File: src/rtl/sifted_key_packer.sv
// Packs the bits kept by basis sifting into dense W-bit words over a valid/ready handshake.
// Optional KEY_PARITY_EN adds key_parity, the XOR of all accepted key bits of the frame.
module sifted_key_packer #(
    parameter int unsigned N = 80,
    parameter int unsigned W = 8
) (
    input  logic                     clk,
    input  logic                     rst_n,
    input  logic                     start,
    input  logic [N-1:0]             sifted_valid,
    input  logic [N-1:0]             sifted_sender,
    output logic                     busy,
    output logic [W-1:0]             key_word,
    output logic [$clog2(W+1)-1:0]   key_word_bits,
    output logic                     key_word_valid,
    input  logic                     key_word_ready,
    output logic [$clog2(N+1)-1:0]   key_len,
    output logic                     done
`ifdef KEY_PARITY_EN
    ,
    output logic                     key_parity
`endif
);

    localparam int unsigned IdxW  = $clog2(N + 1);
    localparam int unsigned BitsW = $clog2(W + 1);
    localparam int unsigned AccW  = $clog2(W);

    typedef enum logic [2:0] {StIdle, StScan, StEmit, StFlush, StDone} state_e;

    state_e             state_q;
    logic [N-1:0]       valid_q;
    logic [N-1:0]       sender_q;
    logic [IdxW-1:0]    idx_q;
    logic [BitsW-1:0]   fill_q;
    logic [W-1:0]       acc_q;
    logic               busy_q;
    logic [W-1:0]       word_q;
    logic [BitsW-1:0]   bits_q;
    logic               wvalid_q;
    logic [IdxW-1:0]    len_q;
    logic               done_q;
    logic               parity_q;

    logic               cur_valid;
    logic               cur_bit;
    logic               last_pos;
    logic [BitsW-1:0]   fill_nxt;
    logic [W-1:0]       acc_nxt;

    always_comb begin
        cur_valid = valid_q[idx_q];
        cur_bit   = sender_q[idx_q];
        last_pos  = (idx_q == IdxW'(N - 1));
        fill_nxt  = fill_q + BitsW'(cur_valid);
        acc_nxt   = acc_q;
        if (cur_valid) begin
            acc_nxt[fill_q[AccW-1:0]] = cur_bit;
        end
    end

    always_ff @(posedge clk or negedge rst_n) begin
        if (!rst_n) begin
            state_q  <= StIdle;
            valid_q  <= '0;
            sender_q <= '0;
            idx_q    <= '0;
            fill_q   <= '0;
            acc_q    <= '0;
            busy_q   <= 1'b0;
            word_q   <= '0;
            bits_q   <= '0;
            wvalid_q <= 1'b0;
            len_q    <= '0;
            done_q   <= 1'b0;
            parity_q <= 1'b0;
        end else begin
            done_q <= 1'b0;
            unique case (state_q)
                StIdle: begin
                    if (start) begin
                        valid_q  <= sifted_valid;
                        sender_q <= sifted_sender;
                        idx_q    <= '0;
                        fill_q   <= '0;
                        acc_q    <= '0;
                        len_q    <= '0;
                        parity_q <= 1'b0;
                        busy_q   <= 1'b1;
                        state_q  <= StScan;
                    end
                end
                StScan: begin
                    if (cur_valid) begin
                        acc_q    <= acc_nxt;
                        fill_q   <= fill_nxt;
                        len_q    <= len_q + IdxW'(1);
                        parity_q <= parity_q ^ cur_bit;
                    end
                    idx_q <= idx_q + IdxW'(1);
                    if (fill_nxt == BitsW'(W)) begin
                        word_q   <= acc_nxt;
                        bits_q   <= BitsW'(W);
                        wvalid_q <= 1'b1;
                        state_q  <= StEmit;
                    end else if (last_pos) begin
                        if (fill_nxt != '0) begin
                            // Unused upper accumulator bits are already zero.
                            word_q   <= acc_nxt;
                            bits_q   <= fill_nxt;
                            wvalid_q <= 1'b1;
                            state_q  <= StFlush;
                        end else begin
                            state_q <= StDone;
                        end
                    end
                end
                StEmit: begin
                    if (key_word_ready) begin
                        wvalid_q <= 1'b0;
                        fill_q   <= '0;
                        acc_q    <= '0;
                        state_q  <= (idx_q == IdxW'(N)) ? StDone : StScan;
                    end
                end
                StFlush: begin
                    if (key_word_ready) begin
                        wvalid_q <= 1'b0;
                        fill_q   <= '0;
                        acc_q    <= '0;
                        state_q  <= StDone;
                    end
                end
                StDone: begin
                    done_q  <= 1'b1;
                    busy_q  <= 1'b0;
                    state_q <= StIdle;
                end
                default: state_q <= StIdle;
            endcase
        end
    end

    assign busy           = busy_q;
    assign key_word       = word_q;
    assign key_word_bits  = bits_q;
    assign key_word_valid = wvalid_q;
    assign key_len        = len_q;
    assign done           = done_q;
`ifdef KEY_PARITY_EN
    assign key_parity     = parity_q;
`else
    logic unused_parity;
    assign unused_parity = parity_q;
`endif

endmodule

File: config.mk
export PLATFORM = asap7
export DESIGN_NAME = sifted_key_packer
export DESIGN_NICKNAME = d
export VERILOG_FILES = /design/src/rtl/sifted_key_packer.sv
export SDC_FILE = /design/constraint.sdc
export NUM_CORES = 1
export LEC_CHECK = 0
export ABC_AREA = 1
export BUFFER_PORTS_ARGS = -buffer_cell BUFx4_ASAP7_75t_R
export CORE_UTILIZATION = 53
export CORNER = WC
export DETAILED_ROUTE_END_ITERATION = 6
export PLACE_DENSITY = 0.79
export SKIP_LAST_GASP = 1
export SYNTH_ARGS = -nofsm -noshare
export SYNTH_HDL_FRONTEND = slang
export SYNTH_SLANG_ARGS = --single-unit
File: constraint.sdc
# times in ps, capacitances in fF
create_clock -name clk -period 631 [get_ports clk]
set_input_delay 63.1 -clock clk [delete_from_list [all_inputs] [get_ports clk]]
set_output_delay 63.1 -clock clk [all_outputs]
set_load 1 [all_outputs]
# Yosys cells after proc, flatten, opt, wreduce, memory -nomap -nowiden
# Cells that the tools add are included.
# Widths: inputs -> output; s select.
totals:
  regBits: 204
  input_bits: 164
  output_inout_bits: 22
  word_cells: 92
op_classes:
  add_sub_neg: 3
  n_lt_le_gt_ge: 3
  n_eq_ne: 14
  mux: 42
  n_reduce_logical: 18
ops:
  columns: ["op", "count"]
  rows:
  - ["$mux 8", 7]
  - ["$pmux 7 s2", 2]
  - ["$mux 4", 6]
  - ["$pmux 8 s3", 1]
  - ["$mux 3", 7]
  - ["$add 7x1->7 const B", 2]
  - ["$bmux 1 s7", 2]
  - ["$eq 7x7->1 const B", 2]
  - ["$mux 7", 2]
  - ["$pmux 3 s4", 1]
  - ["$pmux 4 s3", 1]
  - ["$reduce_and 4->1", 3]
  - ["$reduce_bool 2->1", 5]
  - ["$mux 1", 9]
  - ["$bwmux 8", 1]
  - ["$lt 7x8->1 const B", 1]
  - ["$ne 2x2->1 const B", 4]
  - ["$eq 3x2->1 const B", 2]
  - ["$ne 3x3->1 const B", 2]
  - ["$reduce_and 2->1", 3]
  - ["$reduce_and 3->1", 2]
  - ["$add 4x1->4", 1]
  - ["$eq 4x4->1 const B", 1]
  - ["$lt 3x4->1 const B", 1]
  - ["other kinds (11)", 12]

# Longest topological paths before layout
# Gate-level depths: netlist of the first run.
logic_depth:
  ltp_word: 9
  mapped_depth: 20
  ltp_nobuf: 18

# Worst setup path before layout of the first run
# No wires, ideal clock.
synth_timing:
  path_kind: "register to register"
  start: "register idx_q[1]"
  end: "register word_q[0], in the netlist key_word[0]"
  setup_ps: 37.9
  t_arrival_ps: 624.5
  t_required_ps: 593.1
  slack_ps: -31.4
  path_stages_with_launch: 18
  path_buffers: 1
  cell_sequence: "DFFASRHQNx1 -> INVx3 -> BUFx6f -> OAI21x1 -> NOR2x1 -> OAI21x1 -> NAND3x1 -> NOR2x1 -> NOR2x1 -> OAI21x1 -> AOI21x1 -> NAND2x2 -> AND2x2 -> OAI21x1 -> INVx2 -> NOR2x2 -> INVx4 -> OAI21x1"
synth_via:
  elab_chain_len: 7
  elab_cells_between_ends: 16
  cone_classes: "1 x add/sub; 2 x eq/ne; 9 x mux; 4 x reduce/logical"
synth_lines:
  columns: ["item", "line_no", "source"]
  rows:
  - ["start: declaration", "34", "logic [IdxW-1:0] idx_q;"]
  - ["start signal: assignment", "100", "idx_q <= idx_q + IdxW'(1);"]
  - ["branches (longest 7 deep; another with $add 4x1->4)", null, null]
  - ["end signal: assignment", "102", "word_q <= acc_nxt;"]
  - ["end signal: assignment", "109", "word_q <= acc_nxt;"]
  - ["end: declaration", "38", "logic [W-1:0] word_q;"]
# Parallel ways; which one is timed is not known. The select of a mux whose other input is x is not followed.
# A chain may end at the register's enable or synchronous reset.

# Worst setup path after layout of the first run
layout_timing:
  start: "register idx_q[0]"
  end: "register bits_q[1], in the netlist key_word_bits[1]"
layout_via:
  elab_chain_len: 6
  elab_cells_between_ends: 12
  cone_classes: "1 x add/sub; 2 x eq/ne; 5 x mux; 4 x reduce/logical"
layout_lines:
  columns: ["item", "line_no", "source"]
  rows:
  - ["$bmux 1 s7", "52", "cur_valid = valid_q[idx_q];"]
  - ["$mux 1 (not written as such)", "52", null]
  - ["$add 4x1->4", "55", "fill_nxt = fill_q + BitsW'(cur_valid);"]
  - ["$eq 4x4->1, or another cell as far along", "101", "if (fill_nxt == BitsW'(W)) begin"]
  - ["$reduce_bool 2->1 (no line) / $mux 4 (equally long branches)", null, null]
  - ["$reduce_and 3->1 (no line) / $mux 4 (equally long branches)", null, null]
  - ["end signal: assignment", "103", "bits_q <= BitsW'(W);"]
  - ["end signal: assignment", "110", "bits_q <= fill_nxt;"]
  - ["end: declaration", "39", "logic [BitsW-1:0] bits_q;"]
# Several ways; a longest one is shown, not always the timed one. The select of a mux whose other input is x is not followed.

==> metrics.cfg, run 1 <==
[floorplanning]
die_w_um=19.5
core_um2=301
rows=64
fp.dieH_um=19.5
floorplan.initialDensity_pct=53.9
dieArea_um2=380
ios=186

[clock_network]
htree_levels=1
clk_latency_ps=145
clockBufferDepth=3
cts_tree=done
clock-sinks=204
path_clk_slew_ps=24
cts_root_buf=BUFx4
cts_buffers=26

[synthesis]
postSynthCellCount=1164
ys_types=32
ys_seq_area_share_pct=47.6
synth.cell_area_um2=162
ys_ff_latch=204
ys.flop_type=DFFASRHQNx1
ys_warn_count=1
avgSynthCellArea_um2=0.140
synthArstFlopShare_pct=100

[hold_path]
hp-start=sifted_valid[12]
hp-class=input pin to flop
hold_depth=4

[place]
dpl.hpwl_mm=2.66
numPortBuffers=185
dp_slack_ps=-30.4
post_dp_cell_area_um2=194
gp_congestion=0.557

[layout]
syn2layout_area_growth_pct=38.2
drive_above_1_share_pct=35.4
final_area_um2=224
final_util_pct=74.5
diodes=0
final_nets=2054

[timing]
max_slew_margin_pct=31.7
rsz0062_at_grt=yes
final-max-slew-violation-count=0
period_needed_ps=669
final-setup-viol-count=29
hold_viol=0
clock_skew_ps=13.1
tightest_slew_ps=219
period_share_pct=106
hold_slack_ps=7.04
max_freq_mhz=1500
setup_slack_ps=-37.7

[global_route]
busiest_layer=M2
grt_use_m4_pct=2.74
grt_util_m2_pct=29.1
grt_pass1_wl_mm=6.53
grt_pass1_vias=13000
grtUsagem3_pct=28.7
grt_use_total_pct=13.1
grt_start_max_net_pins=79
gr-total-overflow=0

[critical_path]
cp-end-kind=flop
crit_path_max_incr_delay_ps=101
path_depth=17
cp.arrival_ps=775
crit_type=flop to flop
crit_path_start_kind=flop
critPathTopFamily=compound AO/OA/AOI/OAI gates
slowest_stage=DFFASRHQNx1
critPathLaunch=idx_q[0]$_DFFE_PN0P_
worst_ep_required_time_ps=738
crit_path_frequent_cell=BUFx6f
critPathMaxFanout=7
crit_buf_inv=6
worstPathCellList=BUFx6f, INVx8, BUFx6f, OA21x2, AOI21x1, AO21x1, NOR2x1, OA21x2, BUFx6f, AOI21x1, NAND3x1, AND2x4, OAI21x1, INVx2, NOR2x2, INVx4, OAI21x1
worst_r2r_startpoint=idx_q[0]$_DFFE_PN0P_
r2r_cells=17

[routing]
ant_nets=0
drc=0
avgRoutedWirePerCell_um=2.01
vias_per_cell=6.66
first_pass_iters=4
first_iter_violations=407
wl_mm=4.09
vias=13500

[pwr]
power_density_mw_per_mm2=9020
leakagePower_nw=2250
max-vdd-ir-drop_mv=3.71

[outcome]
violations=setup timing
status=finished with violations

[job]
max_cap_violations=0

## tightest hold or removal path: cells and delay by family
| kind | cells | cell delay (ps) |
|---|---|---|
| and+or+nand+nor | 1 | 25 |
| buffers and inverters | 2 | 59 |
| AOI/OAI and AO/OA | 1 | 27 |
## placed cells by master, fill, tap and decap left out, types with 2 or more instances in the layout
cell	netlist	final
BUFx2	62	350
AO32x1	6	6
NAND3x1	8	8
NOR2x2	2	2
INVx2	5	8
AO22x1	3	3
BUFx10	0	2
BUFx6f	7	17
OAI21x1	65	65
INVx1	105	102
BUFx5	0	2
BUFx3	1	15
INVx4	1	2
OR3x1	7	7
OR2x2	3	3
OAI22x1	6	6
NAND2x2	5	6
TIEHIx1	1	204
XOR2x2	5	5
NAND2x1	52	51
INVx3	1	2
AND3x1	46	46
INVx8	1	2
OA211x2	2	2
AOI21x1	40	40
BUFx4	0	187
AO21x1	301	301
BUFx8	0	32
BUFx12f	4	5
DFFASRHQNx1	204	204
OA21x2	7	7
AND2x2	21	20
NOR2x1	184	184
AOI211x1	3	3
## kinds of logic (layout without fill, tap and decap cells)
logic type	count (synthesis)	after routing	synth area share [%]
compound gates	433	433	25.9
xor+xnor	5	5	0.494
other cells	1	204	0.0269
simple gates	328	328	18.3
flops	204	204	47.6
buf+inv	193	729	7.73
## per-stage QoR
| step | TNS [ps] | total power [mW] | cells |
|---|---|---|---|
| 2_1_floorplan | -238 | 1.50 | 1367 |
| 4_1_cts | -485 | 1.99 | 2019 |
| 5_1_grt | -1271 | 2.09 | 2031 |
| 3_3_place_gp | -277 | 1.68 | 1679 |
| 3_5_place_dp | -491 | 1.69 | 1679 |
| 6_report | -709 | 2.02 | 2031 |
## report_power, final
group / switching [mW] / internal, mW
Combinational: 0.583 / 0.559
Clock: 0.106 / 0.145
Sequential: 0.112 / 0.516
Total: 0.802 / 1.22
## routing by layer
layer | share of wire [%] | vias up | routed length (µm)
M7 | 0 | - | 0
M6 | 0 | 0 | 0
M5 | 3.8 | 0 | 155
M4 | 12 | 161 | 476
M3 | 53 | 1066 | 2160
M2 | 32 | 7221 | 1300
M1 | - | 5077 | -
## area by class of cell
class / count / area [µm²]
timing repair buffer: 571 / 49.9
clock inverter: 1 / 0.0875
multi-input combinational: 766 / 72.6
tap: 128 / 3.73
tie: 204 / 8.92
inverter: 114 / 5.34
fill: 1348 / 77.0
timing repair inverter: 3 / 0.335
clock buffer: 40 / 6.20
sequential: 204 / 77.3
## worst paths after layout
check / to / slack [ps]
setup / recovery: key_word_bits[1]$_DFFE_PN0P_ / -38
hold / removal: valid_q[12]$_DFFE_PN0P_ / 7
setup reg to reg: key_word_bits[1]$_DFFE_PN0P_ / -38
hold reg to reg: key_word_bits[3]$_DFFE_PN0P_ / 83
max in group asynchronous: state_q[0]$_DFFE_PN0P_ / 539
min in group asynchronous: sender_q[27]$_DFFE_PN0P_ / 13
## state kept, by name (all words and copies together), names as in the netlist
| signal | count |
|---|---|
| fill_q | 4 |
| idx_q | 7 |
| state_q | 3 |
| valid_q | 80 |
| key_word_bits | 4 |
| key_word_valid | 1 |
| busy | 1 |
| key_word | 8 |
| done | 1 |
| acc_q | 8 |
| sender_q | 80 |
| key_len | 7 |
## cells in the mapped netlist (all sizes together), types with 5 or more instances
master     count  share of area [%]
NAND3          8               0.79
NOR2         186                 10
AO32           6               0.43
OR3            7               0.38
AO21         301                 16
BUF           79                4.5
NAND2         57                3.2
XOR2           5               0.49
DFFASRHQN    204                 48
OA21           7               0.44
AND3          46                2.5
AOI21         40                2.9
OAI21         65                4.7
AND2          21                1.1
INV          114                3.3
OAI22          6               0.54
## timing repair
item                                   CTS  global route
pin swaps                               15            13
setup buffers                            3             5
cloned                                   4             0
endpoints found under the hold margin  230             7
hold buffers                           292             7
setup endpoints to repair               31            32
Note: power is estimated with default switching activity, not from simulation.
==> inputs of run 2 (changes only) <==
==> constraint.sdc (replaced) <==
# times in ps, capacitances in fF
create_clock -name clk -period 560 [get_ports clk]
set_input_delay 56 -clock clk [delete_from_list [all_inputs] [get_ports clk]]
set_output_delay 56 -clock clk [all_outputs]
set_load 1 [all_outputs]
==> run 2 against run 1 <==
Compared with the run above:
- highest routed layer unchanged
- clock-buffer cell count up 3
- global-route usage up 0.15 points
- die area unchanged
- worst hold slack worse by 0.25 ps
- clock power up 30%
- first-iteration DRC count up 6.4%
- maximum frequency down 3.7%
- register-to-register slack worse by 97 ps
- non-clock buffer count up 177
- sequential share of layout area down 2.2 points
- final cell count up 9.1%
- the flow still finishes with violations (setup timing)
- critical path depth unchanged
==> metrics.cfg, run 2 (same netlist as run 1, synthesis figures left out) <==
[critical_path]
rrSetupSlack_ps=-134
cp.arrival_ps=803
worst_r2r_startpoint=idx_q[0]$_DFFE_PN0P_
critPathMaxFanout=6
crit_path_start_kind=flop
rr_endpoint=key_word_bits[3]$_DFFE_PN0P_
r2r_cells=17
worst_ep_required_time_ps=669
crit_type=flop to flop
cp-end-kind=flop

[pwr]
sw_frac_of_total_pct=39.2
p_clk_share_pct=13.3
max-vdd-ir-drop_mv=4.95
power_density_mw_per_mm2=10300
pwr-share-comb_pct=58.2
seq_power_share_pct=28.5
p_int_mw=1.49
p_sw_mw=0.962
leakagePower_nw=2470

[routing]
avgRoutedWirePerCell_um=2.09
drc=0
vias=14800
vias_per_cell=6.67
ant_nets=0
first_pass_iters=6
wl_mm=4.63
first_iter_violations=433

[floorplanning]
fp.dieH_um=19.5
ios=186
die_w_um=19.5
dieArea_um2=380
floorplan.initialDensity_pct=53.9
rows=64
core_um2=301

[layout]
diodes=0
final_cell_mix=516 x BUFx2, 301 x AO21x1, 204 x DFFASRHQNx1, 204 x TIEHIx1, 187 x BUFx4
drive_above_1_share_pct=41.4
final_common_cell=BUFx2
final_nets=2232
reg_top3=sender_q x80, valid_q x80
final_area_um2=239
syn2layout_area_growth_pct=47.4

[hold_path]
hp-start=sifted_sender[65]
hold-path-endpoint=sender_q[65]$_DFFE_PN0P_
hp-class=input pin to flop
hold_depth=4

[outcome]
violations=setup timing
status=finished with violations

[clock_network]
cts_buffers=26
path_clk_slew_ps=24
cts_tree=done
htree_levels=1
clk_latency_ps=149
clockBufferDepth=3
clock-sinks=204
cts_root_buf=BUFx4

[timing]
rsz0062_at_grt=yes
setup_tns_ps=-3872
max_slew_margin_pct=31.8
tightest_slew_ps=218
period_needed_ps=694
clock_skew_ps=16.3
final-max-slew-violation-count=0
period_share_pct=124
hold_viol=0
max_freq_mhz=1440
final-setup-viol-count=35
setup_slack_ps=-134

[place]
post_dp_cell_area_um2=198
dpl.hpwl_mm=2.64
numPortBuffers=185
gp_congestion=0.573

[global_route]
grt_pass1_wl_mm=6.60
grt_use_total_pct=13.3
grt_pass1_vias=13300
gr-total-overflow=0
grt_start_max_net_pins=82

[job]
max_cap_violations=0

## run 2: cell count changes in the layout (fill, tap and decap cells not counted), sizes merged
| cell | previous run | this run |
|---|---|---|
| INV | 118 | 122 |
| BUF | 611 | 791 |
## run 2: worst max path at each step
stage | start | to | slack [ps] | cells past startpoint
floorplan | idx_q[1]$_DFFE_PN0P_ | key_word[0]$_DFFE_PN0P_ | -90 | 17
global route | idx_q[0]$_DFFE_PN0P_ | state_q[1]$_DFFE_PN0P_ | -155 | 18
detailed placement | idx_q[1]$_DFFE_PN0P_ | key_word_valid$_DFFE_PN0P_ | -118 | 16
global placement | idx_q[1]$_DFFE_PN0P_ | key_word[0]$_DFFE_PN0P_ | -106 | 15
finish | idx_q[0]$_DFFE_PN0P_ | key_word_bits[3]$_DFFE_PN0P_ | -134 | 17
CTS | idx_q[0]$_DFFE_PN0P_ | state_q[1]$_DFFE_PN0P_ | -110 | 20
## run 2: cell type report
cell class                      count  area [µm²]
Sequential cell                   204        77.3
Multi-Input combinational cell    766        72.9
Timing Repair Buffer              748        63.3
Fill cell                        1189        62.0
Tie cell                          204        8.92
Clock buffer                       43        7.20
Inverter                          114        5.41
Tap cell                          128        3.73
Timing Repair inverter              4       0.350
Clock inverter                      4       0.306
## run 2: per-layer routing
metal  share of wire (%)  routed length (µm)  vias to the layer above  global-route usage (%)
M2                    29                1350                     7851                    28.9
M6                     0                   0                        0                       0
M1                     -                   -                     5439                       -
M7                     0                   0                        -                       0
M4                    12                 573                      166                    2.94
M5                   4.1                 191                        0                    3.16
M3                    54                2510                     1316                    29.4
## run 2: power by group through the flow
stage          Combinational (mW)  Clock (mW)  Sequential [mW]
4_1_cts                      1.35       0.322            0.694
2_1_floorplan                1.03           0            0.677
5_1_grt                      1.48       0.337            0.706
3_5_place_dp                 1.28           0            0.699
6_report                     1.43       0.326            0.700
3_3_place_gp                 1.26           0            0.697
## run 2: worst max-delay path, cell delays in order, from the launching register on
cell         delay [ps]
DFFASRHQNx1         105
BUFx6f               50
INVx8                19
BUFx6f               30
AO21x1               30
AO21x1               33
AO21x1               33
NAND2x1              24
OA21x2               46
BUFx3                31
AOI21x1              17
NAND3x1              46
AND2x4               44
OAI21x1              20
INVx2                26
NOR2x2               42
BUFx3                41
OAI21x1              17
## run 2: per-stage QoR
stage / setup WS (ps) / utilization [%] / std cells / power [mW] / hold WS [ps]
CTS: -110 / 76.5 / 2108 / 2.36 / 0.0284
floorplan: -90.2 / - / 1367 / 1.71 / 27.8
finish: -134 / 79.4 / 2215 / 2.46 / 6.79
global route: -155 / 79.4 / 2215 / 2.53 / -0.607
global placement: -106 / 65.9 / 1733 / 1.96 / 82.8
detailed placement: -118 / 65.9 / 1733 / 1.98 / 82.9
## run 2: what timing repair did
| item | 4_1_cts | 5_1_grt |
|---|---|---|
| pin swaps | 8 | 26 |
| hold buffers | 322 | 98 |
| setup buffers | 3 | 9 |
| hold endpoints to repair | 242 | 99 |
| endpoints found under the setup margin | 35 | 35 |
| gates cloned | 3 | 1 |
